### config.mk
export PLATFORM = ihp-sg13g2
export DESIGN_NAME = bt_uart_frame_rx
export DESIGN_NICKNAME = d
export VERILOG_FILES = /design/src/rtl/bt_uart_frame_rx.sv
export SDC_FILE = /design/constraint.sdc
export NUM_CORES = 1
export LEC_CHECK = 0
export ABC_CLOCK_PERIOD_IN_PS = 1400
export BUFFER_PORTS_ARGS = -buffer_cell sg13g2_buf_2
export CAP_MARGIN = 20
export CORE_MARGIN = 25
export CORE_UTILIZATION = 50
export CTS_CLUSTER_SIZE = 6
export DETAILED_ROUTE_END_ITERATION = 16
export GPL_ROUTABILITY_DRIVEN = 0
export GPL_TIMING_DRIVEN = 0
export PLACE_DENSITY = 0.69
export SKIP_CTS_REPAIR_TIMING = 1
export SYNTH_ARGS = -nofsm -noshare
export SYNTH_HDL_FRONTEND = slang
export SYNTH_SLANG_ARGS = --single-unit
### constraint.sdc
create_clock -name clk -period 1.4 [get_ports clk]
set_input_delay 0.07 -clock clk [delete_from_list [all_inputs] [get_ports clk]]
set_output_delay 0.07 -clock clk [all_outputs]
set_load 0.02 [all_outputs]
### src/rtl/bt_uart_frame_rx.sv
// 8N1 UART receiver that pairs bytes into 16-bit command words, high byte first.
// data_valid 1 clk after the second byte's mid-stop sample; no backpressure, the consumer must take every word.
module bt_uart_frame_rx #(
    parameter int CLK_HZ       = 100_000_000,
    parameter int BAUD         = 9600,
    parameter int TIMEOUT_BITS = 20
) (
    input  logic        clk,
    input  logic        rst,
    input  logic        rx,
    output logic [15:0] data_out,
    output logic        data_valid,
    output logic        frame_err,
    output logic        sync_lost
);

    localparam int CPB    = CLK_HZ / BAUD;
    localparam int HALF   = CPB / 2;
    localparam int TO_CYC = TIMEOUT_BITS * CPB;
    localparam int CNT_W  = (CPB > 1) ? $clog2(CPB) : 1;
    localparam int TO_W   = $clog2(TO_CYC + 1);

    localparam logic [CNT_W-1:0] HALF_M1 = CNT_W'(HALF - 1);
    localparam logic [CNT_W-1:0] CPB_M1  = CNT_W'(CPB - 1);
    localparam logic [TO_W-1:0]  TO_M1   = TO_W'(TO_CYC - 1);

    typedef enum logic [2:0] {
        S_IDLE,
        S_START,
        S_DATA,
        S_STOP,
        S_WAIT_HIGH
    } state_t;

    typedef enum logic {
        PTR_HIGH,
        PTR_LOW
    } ptr_t;

    logic              rx_meta_q, rx_meta_d;
    logic              rxs_q, rxs_d;
    state_t            state_q, state_d;
    logic [CNT_W-1:0]  cnt_q, cnt_d;
    logic [2:0]        bit_cnt_q, bit_cnt_d;
    logic [7:0]        shift_q, shift_d;
    ptr_t              ptr_q, ptr_d;
    logic [7:0]        high_q, high_d;
    logic [TO_W-1:0]   to_cnt_q, to_cnt_d;
    logic [15:0]       data_out_q, data_out_d;
    logic              data_valid_q, data_valid_d;
    logic              frame_err_q, frame_err_d;
    logic              sync_lost_q, sync_lost_d;
    logic              good_byte;
    logic              bad_byte;

    assign rx_meta_d = rx;
    assign rxs_d     = rx_meta_q;

    always_ff @(posedge clk or negedge rst) begin
        if (!rst) begin
            rx_meta_q    <= 1'b1;
            rxs_q        <= 1'b1;
            state_q      <= S_IDLE;
            cnt_q        <= '0;
            bit_cnt_q    <= '0;
            shift_q      <= '0;
            ptr_q        <= PTR_HIGH;
            high_q       <= '0;
            to_cnt_q     <= '0;
            data_out_q   <= '0;
            data_valid_q <= 1'b0;
            frame_err_q  <= 1'b0;
            sync_lost_q  <= 1'b0;
        end else begin
            rx_meta_q    <= rx_meta_d;
            rxs_q        <= rxs_d;
            state_q      <= state_d;
            cnt_q        <= cnt_d;
            bit_cnt_q    <= bit_cnt_d;
            shift_q      <= shift_d;
            ptr_q        <= ptr_d;
            high_q       <= high_d;
            to_cnt_q     <= to_cnt_d;
            data_out_q   <= data_out_d;
            data_valid_q <= data_valid_d;
            frame_err_q  <= frame_err_d;
            sync_lost_q  <= sync_lost_d;
        end
    end

    // Bit-level receive FSM
    always_comb begin
        state_d     = state_q;
        cnt_d       = cnt_q;
        bit_cnt_d   = bit_cnt_q;
        shift_d     = shift_q;
        frame_err_d = 1'b0;
        good_byte   = 1'b0;
        bad_byte    = 1'b0;
        case (state_q)
            S_IDLE: begin
                if (!rxs_q) begin
                    state_d = S_START;
                    cnt_d   = '0;
                end
            end
            S_START: begin
                if (cnt_q == HALF_M1) begin
                    cnt_d = '0;
                    if (!rxs_q) begin
                        state_d   = S_DATA;
                        bit_cnt_d = '0;
                    end else begin
                        state_d = S_IDLE;
                    end
                end else begin
                    cnt_d = cnt_q + 1'b1;
                end
            end
            S_DATA: begin
                if (cnt_q == CPB_M1) begin
                    cnt_d     = '0;
                    shift_d   = {rxs_q, shift_q[7:1]};
                    bit_cnt_d = bit_cnt_q + 1'b1;
                    if (bit_cnt_q == 3'd7) begin
                        state_d = S_STOP;
                    end
                end else begin
                    cnt_d = cnt_q + 1'b1;
                end
            end
            S_STOP: begin
                if (cnt_q == CPB_M1) begin
                    cnt_d = '0;
                    if (rxs_q) begin
                        good_byte = 1'b1;
                        state_d   = S_IDLE;
                    end else begin
                        bad_byte    = 1'b1;
                        frame_err_d = 1'b1;
                        state_d     = S_WAIT_HIGH;
                    end
                end else begin
                    cnt_d = cnt_q + 1'b1;
                end
            end
            S_WAIT_HIGH: begin
                if (rxs_q) begin
                    state_d = S_IDLE;
                end
            end
            default: begin
                state_d = S_IDLE;
            end
        endcase
    end

    // Word assembly; the timeout check ignores rxs so it wins over a coincident start bit
    always_comb begin
        ptr_d        = ptr_q;
        high_d       = high_q;
        to_cnt_d     = to_cnt_q;
        data_out_d   = data_out_q;
        data_valid_d = 1'b0;
        sync_lost_d  = 1'b0;
        if (ptr_q == PTR_LOW && state_q == S_IDLE) begin
            if (to_cnt_q == TO_M1) begin
                sync_lost_d = 1'b1;
                ptr_d       = PTR_HIGH;
                to_cnt_d    = '0;
            end else begin
                to_cnt_d = to_cnt_q + 1'b1;
            end
        end
        if (good_byte) begin
            to_cnt_d = '0;
            if (ptr_q == PTR_HIGH) begin
                high_d = shift_q;
                ptr_d  = PTR_LOW;
            end else begin
                data_out_d   = {high_q, shift_q};
                data_valid_d = 1'b1;
                ptr_d        = PTR_HIGH;
            end
        end
        if (bad_byte) begin
            ptr_d    = PTR_HIGH;
            to_cnt_d = '0;
        end
    end

    assign data_out   = data_out_q;
    assign data_valid = data_valid_q;
    assign frame_err  = frame_err_q;
    assign sync_lost  = sync_lost_q;

endmodule
==> results of run 1 <==
[worst min path at each step]
| stage | from | to | slack (ns) |
|---|---|---|---|
| 6_report | rst | to_cnt_q[3] | 0.19 |
| 5_1_grt | rx_meta_q | rxs_q | 0.21 |
| 4_1_cts | rx | rx_meta_q | -0.17 |
| 3_5_place_dp | rx | rx_meta_q | 0.18 |
| 3_3_place_gp | rx | rx_meta_q | 0.18 |
| 2_1_floorplan | rx | rx_meta_q | 0.12 |
[tightest hold or removal path, stage by stage]
cell and delay, ns:
buf_2 0.05, buf_1 0.11, buf_1 0.16
[cell families (layout without fill, tap and decap cells)]
family | Yosys count | in the layout | synth area share [%]
and+or+nand+nor | 142 | 142 | 20.6
muxes | 31 | 31 | 8.74
xor gates and xnor gates | 20 | 20 | 4.43
buffers and inverters | 25 | 114 | 2.93
DFF | 76 | 76 | 56.8
AOI/OAI and AO/OA | 44 | 44 | 6.56
[state kept, by name, indices dropped and copies added (netlist names)]
name        count
to_cnt_q       18
data_out       16
cnt_q          14
high_q          8
shift_q         8
bit_cnt_q       3
state_q         3
data_valid      1
frame_err       1
ptr_q           1
rx_meta_q       1
rxs_q           1
sync_lost       1
[power by group through the flow]
stage / logic [mW] / registers [mW] / clock network, mW
floorplan: 0.256 / 3.16 / 0
global placement: 0.338 / 3.19 / 0
detailed placement: 0.360 / 3.18 / 0
CTS: 0.362 / 3.15 / 1.47
global route: 0.446 / 3.18 / 1.55
finish: 0.398 / 3.17 / 1.44
[metrics by stage]
step	hold slack (ns)	TNS (ns)	setup WS [ns]	cell area, µm²
floorplan	0.121	0	0.162	6560
detailed placement	0.183	-7.33	-0.306	6910
global placement	0.180	-2.01	-0.132	6750
finish	0.195	0	0.0542	7650
CTS	-0.168	-7.79	-0.319	7320
global route	0.206	-0.116	-0.0216	7650
[placed cells by master (no fill, tap or decap), types with 2 or more instances in the layout]
cell type / n
buf_2: 32
a22oi_1: 2
nor3_1: 6
o21ai_1: 16
dfrbpq_2: 4
nand3_1: 16
nor2b_1: 4
nor2_2: 3
and2_1: 8
or4_1: 3
xnor2_1: 7
nor2b_2: 2
nand4_1: 17
mux2_1: 25
nor2_1: 26
nand2_1: 20
nor4_2: 6
or2_1: 5
nor3_2: 2
mux2_2: 6
a21o_1: 3
buf_8: 17
a221oi_1: 3
a21oi_1: 19
nand2b_1: 6
xor2_1: 13
nand3b_1: 3
buf_4: 8
inv_1: 18
and4_1: 4
buf_1: 38
or3_1: 4
dfrbpq_1: 72
nor4_1: 3
[area by class of cell]
| cell class | instances | area share, % |
|---|---|---|
| Sequential cell | 76 | 48.8 |
| Multi-Input combinational cell | 237 | 35.6 |
| Timing Repair Buffer | 68 | 7.73 |
| Inverter | 14 | 0.996 |
| Clock inverter | 4 | 0.285 |
| Clock buffer | 17 | 5.12 |
| Buffer | 11 | 1.52 |
[layer usage]
metal   vias up  global-route usage [%]  wire length, µm
Metal1     1434                       -                -
Metal2     1198                    13.2             5540
Metal3       40                    8.76             4710
Metal4        0                       0              183
Metal5        -                       0                0
==> results.cfg, run 1 <==
[critical_path]
timing.critical_path.cells = or2_1 > or3_1 > or4_1 > or3_1 > buf_4 > buf_4 > mux2_1
timing.rr.end = high_q[4]
crit_path_start = cnt_q[10]
rr_worst_depth = 7
crit_path_launch_type = register
worstSetupEndpointType = register
crit_path_end = high_q[4]
crit_fanout = 8
critPathSlowestCell = or4_1
timing.critical_path.slowest_cell_delay_ns = 0.21
critical_path.top_delay_family = simple AND/OR/NAND/NOR gates
reg2reg_slack_ns = 0.05
cp_num_buf_inv = 2
crit-reg2reg-launch = cnt_q[10]
crit_arrival_ns = 1.56
path_class = register to register
timing.critical_path.required_ns = 1.62
critical_path_depth = 7

[routing]
drtAntennaViolNets = 0
drt-pass1-iter-count = 4
route.detailed.drc = 0
vias = 2672
avgViaCountPerCell = 6.26
drt-total-wl_mm = 10.4
first_iter_violations = 172
routedWlPerCell_um = 24.4

[outcome]
violated_checks = fanout limit
run_status = complete, but fails checks

[clocking]
clock_insertion_delay_at_the_later_pin_of_the_skew_report_ns = 0.34
clock-root-buffer = buf_4
clk_transition_reported_paths_ns = 0.03
tritoncts = done
number_of_cts_inserted_buffers = 17
cts_sinks = 76
clk_path_buf_depth = 2
cts-htree-levels = 4

[finish]
non_filler_cells_final = 427
diodes = 0
areaGrowthSynthToFinish_pct = 16.6
drive_gt1_share_pct = 19.7
filler_cell_count = 610
post-route-util_pct = 61.3
sequential_cell_area_um2 = 3730
layout.nets = 428
multi_input_area_um2 = 2720

[placement]
post-dp-hpwl_mm = 7.46
dpl.cell_count = 381
io_buffer_count = 21

[floorplanning]
die_w_um = 165
number_of_well_taps = 0
core_um2 = 12500
ios = 22
die_footprint_um2 = 27100
std_cell_rows = 29
chipHeight_um = 165
initial_utilization_pct = 52.6

[global_route]
grt-ovfl-total = 0
antenna_found_initial = 0
grt_start_max_net_pins = 17
first_global_vias = 2699
grt_first_pass_wirelength_mm = 16.5
global_route.usage.total_pct = 5.37

[synthesis]
seq_area_frac_synth_pct = 56.8
yosysTopAreaCellShare_pct = 56.8
synth.net_count = 341
post_synth_most_frequent_cells = 76 x dfrbpq_1, 29 x nor2_1, 25 x mux2_1, 20 x a21oi_1, 20 x nand2_1
postSynthRegisterBits = 76
yosys-top-cells-area = dfrbpq_1 57%, mux2_1 6.9%, nor2_1 3.2%, xor2_1 2.9%, nand4_1 2.8%
synth_cell_types = 32
post-synth-top-area-cell = dfrbpq_1
synthMostInstantiatedCell = dfrbpq_1
synthesis.yosys.warnings = 1
synth-main-ff-cell = dfrbpq_1
netlist_instances = 338
postSynthAreaPerCell_um2 = 19.4
netlist_area_um2 = 6560

[min_path]
hold_path.class = input port to async pin

[timing]
finalHoldViolCount = 0
achievable-frequency_mhz = 743
unrepaired_setup_endpoints_after_global_routing = true
post-route-min-period_ns = 1.35
max_slew_margin_pct = 86.6
max_slew.worst_pin.slew_ns = 0.335
timing.clock.skew_ns = 0.00720
post-route-period-util_pct = 96.1
final-max-slew-violation-count = 0
drv_fanout = 1
final-setup-viol-count = 0

[job]
maximum_capacitance_violations = 0

[power_and_ir_drop]
p_leak_nw = 348
powerDensity_nw_per_um2 = 655
power.clock.fraction_pct = 28.8
max-vdd-ir-drop_mv = 6.18
power_switching_mw = 0.894
sw_frac_of_total_pct = 17.8
comb_power_share_pct = 7.9
power.total_mw = 5.01
sequentialPowerShare_pct = 63.2
internal_power_consumption_mw = 4.12
Note: power is estimated with default switching activity, not from simulation.
==> run 2: changes to the inputs <==
ABC_AREA = 1   (was unset)
==> results.cfg, run 2 <==
[placement]
io_buffer_count = 21
post-dp-hpwl_mm = 7.86
dpl.cell_count = 426

[timing]
unrepaired_setup_endpoints_after_global_routing = true
post-route-worst-setup-slack_ns = -0.0339
finalHoldViolCount = 0
final-max-slew-violation-count = 0
max_slew.worst_pin.slew_ns = 0.260
max_slew_margin_pct = 89.6
timing.clock.skew_ns = 0.00956
post-route-period-util_pct = 102
post-route-min-period_ns = 1.43
drv_fanout = 1
achievable-frequency_mhz = 697
final-setup-viol-count = 10

[routing]
drt-pass1-iter-count = 4
first_iter_violations = 206
drt-total-wl_mm = 11.5
routedWlPerCell_um = 23.1
route.detailed.drc = 0
detailroute.wirelength.metal4_um = 282
metal3_wirelength_from_detailed_routing_mm = 4.69
wl_metal2_mm = 6.49
drtAntennaViolNets = 0
vias = 2961
avgViaCountPerCell = 5.97

[critical_path]
timing.critical_path.required_ns = 1.60
crit_path_launch_type = register
crit_arrival_ns = 1.63
crit_path_start = cnt_q[10]
crit-reg2reg-launch = cnt_q[10]
crit_fanout = 6
timing.rr.end = to_cnt_q[4]
rr_worst_depth = 12
path_class = register to register
reg2reg_slack_ns = -0.03
worstSetupEndpointType = register
crit_path_end = to_cnt_q[4]

[clocking]
cts-htree-levels = 4
number_of_cts_inserted_buffers = 17
tritoncts = done
cts_sinks = 76
clk_path_buf_depth = 2
clk_transition_reported_paths_ns = 0.03
clock-root-buffer = buf_4
clock_insertion_delay_at_the_later_pin_of_the_skew_report_ns = 0.34

[global_route]
global_route.usage.total_pct = 5.70
grt_start_max_net_pins = 17
first_global_vias = 2877
grt-ovfl-total = 0
grt_first_pass_wirelength_mm = 17.4
antenna_found_initial = 0

[synthesis]
synthSimpleGateAreaFrac_pct = 25.6
post_synth_most_frequent_cells = 76 x dfrbpq_1, 54 x inv_1, 53 x nand2_1, 40 x nor2_1, 36 x o21ai_1
postSynthAreaPerCell_um2 = 16.6
synth-main-ff-cell = dfrbpq_1
synthesis.yosys.warnings = 1
yosys.area_share.xor_xnor_pct = 0
netlist_area_um2 = 6410
netlist_instances = 386
synth_compound_area_share_pct = 8.10
synth_cell_types = 28
main_combinational_cell_family_by_area_after_synthesis = simple AND/OR/NAND/NOR gates
post-synth-top-area-cell = dfrbpq_1
seq_area_frac_synth_pct = 58.1
yosysTopAreaCellShare_pct = 58.1
synth.net_count = 389
synthMostInstantiatedCell = dfrbpq_1
synth.mux.area_fraction_pct = 2.27
postSynthRegisterBits = 76
yosys-top-cells-area = dfrbpq_1 58%, nand2_1 6.0%, o21ai_1 5.1%, inv_1 4.6%, nor2_1 4.5%

[power_and_ir_drop]
max-vdd-ir-drop_mv = 10.8
p_leak_nw = 324
power.total_mw = 5.02
powerDensity_nw_per_um2 = 639

[floorplanning]
core_um2 = 12300
chipHeight_um = 163
die_w_um = 163
ios = 22
std_cell_rows = 29
die_footprint_um2 = 26600
initial_utilization_pct = 52.0
number_of_well_taps = 0

[finish]
largest-register = to_cnt_q
layout.nets = 497
number_of_flip_flops_in_the_largest_register = 18
non_filler_cells_final = 496
most-common-layout-cells = 69 x dfrbpq_1, 56 x buf_1, 54 x inv_1
diodes = 0
drive_gt1_share_pct = 25.4
areaGrowthSynthToFinish_pct = 22.7
post-route-util_pct = 63.8
layout.cells.most_common = dfrbpq_1

[min_path]
hold_path.class = input port to async pin

[job]
maximum_capacitance_violations = 0

[outcome]
violated_checks = fanout limit, setup timing
run_status = complete, but fails checks
## run 2: cell count changes after synthesis, moves of 7 or more
cell	delta
inv_1	+40
nand2_1	+33
o21ai_1	+20
mux2_1	-17
nor3_1	+16
xor2_1	-13
nand4_1	-12
nor2_1	+11
nor3_2	+11
nor2_2	+10
nand2_2	+7
xnor2_1	-7
## run 2: kinds of logic (layout without fill, tap and decap cells)
| group | after synthesis | count (layout) |
|---|---|---|
| and+or+nand+nor | 183 | 183 |
| DFF | 76 | 76 |
| buffers and inverters | 63 | 173 |
| AOI/OAI and AO/OA | 56 | 56 |
| muxes | 8 | 8 |
## run 2: per-layer routing
layer	share of wire, %	GRT usage (%)	vias up
Metal1	-	-	1548
Metal2	57	14.3	1351
Metal3	41	9.02	62
Metal4	2.5	0.0515	0
Metal5	0	0	-
## run 2: final cells by class
class | count | area (µm²)
plain buffers | 4 | 79.8
repair buffers | 89 | 858
fillers | 612 | 4450
clock buffers | 17 | 392
inverters | 59 | 348
multi-input cells | 247 | 2420
clock inverters | 4 | 21.8
flip-flops and latches | 76 | 3740
## run 2: where the power goes
part / switching, mW / total (mW) / internal, mW
Combinational: 0.327 / 0.481 / 0.154
Sequential: 0.0452 / 3.11 / 3.07
Clock: 0.562 / 1.43 / 0.869
Total: 0.934 / 5.02 / 4.09
## run 2: worst min path at each step
stage	end	slack (ns)	depth (start not counted)	startpoint
final	shift_q[6]	0.19	3	rst
after global routing	rx_meta_q	0.19	3	rx
after CTS	rx_meta_q	-0.18	2	rx
after detailed placement	rx_meta_q	0.18	2	rx
after global placement	rx_meta_q	0.18	2	rx
after floorplan	rx_meta_q	0.12	1	rx
## run 2: critical path, cell delays in order (launching register included)
cell	delay [ns]
dfrbpq_2	0.20
inv_4	0.03
nand4_1	0.18
buf_1	0.12
nor3_2	0.09
nand2_2	0.08
nor2_2	0.13
nor2_2	0.12
inv_4	0.06
nand2_2	0.06
nor2_2	0.09
nor2_1	0.06
nor3_2	0.08
## run 2: through the flow
step	area, µm²	TNS [ns]	hold WS (ns)	worst slack (ns)
6_report	7860	-0.0974	0.192	-0.0339
5_1_grt	7860	-3.66	0.194	-0.152
4_1_cts	7150	-4.81	-0.176	-0.239
3_5_place_dp	6740	-3.71	0.182	-0.219
3_3_place_gp	6600	-0.248	0.179	-0.0704
2_1_floorplan	6410	0	0.121	0.176
==> run 3: changes to the inputs <==
CORE_UTILIZATION = 55   (was 50)
CTS_BUF_LIST = sg13g2_buf_4   (was unset)
PLACE_DENSITY = 0.75   (was 0.69)
==> results.cfg, run 3 (synthesis gave the netlist of run 2 again) <==
[outcome]
run_status = complete, but fails checks
violated_checks = fanout limit, setup timing

[critical_path]
crit-reg2reg-launch = cnt_q[7]
crit_path_end = to_cnt_q[2]
crit_path_launch_type = register
crit_arrival_ns = 1.60
cp_num_buf_inv = 3
critical_path_depth = 13
crit_fanout = 5
crit_path_start = cnt_q[7]
rr_worst_depth = 13
reg2reg_slack_ns = -0.04
timing.critical_path.cells = inv_4 > nor2_2 > nand3_1 > buf_1 > nor3_2 > nand2_2 > nor2_2 > nor2_2 > buf_2 > nor2_2 > and2_1 > nor2_1 > nor2_1
critical_path.top_delay_family = simple AND/OR/NAND/NOR gates
critPathSlowestCell = dfrbpq_2
timing.critical_path.slowest_cell_delay_ns = 0.21
timing.rr.end = to_cnt_q[2]
cp_common_cell = nor2_2
worstSetupEndpointType = register
timing.critical_path.required_ns = 1.56
path_class = register to register

[timing]
achievable-frequency_mhz = 696
post-route-worst-setup-slack_ns = -0.0366
timing.clock.skew_ns = 0.00451
post-route-min-period_ns = 1.44
max_slew_margin_pct = 90.4
final-setup-viol-count = 13
max_slew.worst_pin.slew_ns = 0.241
worst_hold_slack_ns = 0.103
tns_ns = -0.251
unrepaired_setup_endpoints_after_global_routing = true
final-max-slew-violation-count = 0
finalHoldViolCount = 0
post-route-period-util_pct = 103
drv_fanout = 1

[routing]
routedWlPerCell_um = 23.1
first_iter_violations = 289
avgViaCountPerCell = 6.08
vias = 3040
drt-total-wl_mm = 11.5
route.detailed.drc = 0
drtAntennaViolNets = 0
drt-pass1-iter-count = 4

[finish]
filler_cell_count = 522
multi_input_area_um2 = 2400
sequential_cell_area_um2 = 3740
post-route-util_pct = 68.2
diodes = 0
largest-register = to_cnt_q
most-common-layout-cells = 67 x dfrbpq_1, 60 x buf_1, 54 x inv_1
layout.nets = 501
drive_gt1_share_pct = 24.2
layout.cells.most_common = dfrbpq_1
areaGrowthSynthToFinish_pct = 20.6
number_of_flip_flops_in_the_largest_register = 18

[power_and_ir_drop]
power.total_mw = 4.53
powerDensity_nw_per_um2 = 586
internal_power_consumption_mw = 3.68
power.clock.fraction_pct = 20.4
p_leak_nw = 272
max-vdd-ir-drop_mv = 10.6
sequentialPowerShare_pct = 68.7
sw_frac_of_total_pct = 18.8
comb_power_share_pct = 10.9
power_switching_mw = 0.849

[clocking]
clk_path_buf_depth = 2
tritoncts = done
cts_sinks = 76
clock_insertion_delay_at_the_later_pin_of_the_skew_report_ns = 0.28
cts-htree-levels = 4
clk_transition_reported_paths_ns = 0.05
clock-root-buffer = buf_4
number_of_cts_inserted_buffers = 17

[floorplanning]
number_of_well_taps = 0
std_cell_rows = 28
initial_utilization_pct = 56.6
core_um2 = 11300
ios = 22
chipHeight_um = 158
die_footprint_um2 = 24900
die_w_um = 158

[global_route]
grt_first_pass_wirelength_mm = 16.4
grt-ovfl-total = 0
global_route.usage.total_pct = 5.82
first_global_vias = 2803
grt_start_max_net_pins = 17
antenna_found_initial = 0

[placement]
detailedPlace.worstSlack_ns = -0.184
io_buffer_count = 21
post-dp-hpwl_mm = 7.54

[min_path]
hold_path.class = input port to async pin

[job]
maximum_capacitance_violations = 0
run 3: changes by cell type in the layout (fill, tap and decap cells not counted):
cell / change
a21oi_1: +2
dfrbpq_2: +2
buf_4: +15
buf_8: -15
nor2_2: -2
a21oi_2: -2
nor2_1: +2
dfrbpq_1: -2
buf_1: +4
nand2_2: -3
nand2_1: +3
run 3: how the worst min path moves through the flow:
stage	start	end	slack, ns	depth (start not counted)
final	rst	cnt_q[2]	0.10	2
after global routing	rst	cnt_q[2]	0.10	2
after CTS	rx	rx_meta_q	-0.12	2
after detailed placement	rx	rx_meta_q	0.18	2
after global placement	rx	rx_meta_q	0.18	2
after floorplan	rx	rx_meta_q	0.12	1
run 3: area by class of cell:
cell class                      count  area share [%]
Buffer                              4            1.01
Clock buffer                       17            3.19
Clock inverter                      4           0.282
Inverter                           59            4.51
Multi-Input combinational cell    247            31.0
Sequential cell                    76            48.4
Timing Repair Buffer               93            11.6
run 3: layer usage:
metal / GRT usage, % / wire, µm / up-vias / part of all wire (%)
Metal3: 9.37 / 4760 / 84 / 41
Metal4: 0 / 377 / 0 / 3.3
Metal5: 0 / 0 / - / 0
Metal1: - / - / 1557 / -
Metal2: 14.5 / 6390 / 1399 / 55
run 3: worst register-to-register path, delay by kind of cell, from the launching register on:
kind | cells | stage delay, ns
buffers and inverters | 3 | 0.24
DFF | 1 | 0.21
and+or+nand+nor | 10 | 0.87
run 3: power groups by stage:
stage          Combinational, mW  Clock (mW)  Sequential, mW
3_5_place_dp               0.440           0            3.14
3_3_place_gp               0.414           0            3.14
2_1_floorplan              0.320           0            3.12
6_report                   0.493       0.925            3.11
5_1_grt                    0.551        1.03            3.11
4_1_cts                    0.445       0.934            3.10
run 3: stage by stage:
stage	instances	cell area (µm²)
5_1_grt	500	7730
6_report	500	7730
3_3_place_gp	407	6600
4_1_cts	446	7000
3_5_place_dp	425	6730
2_1_floorplan	386	6410
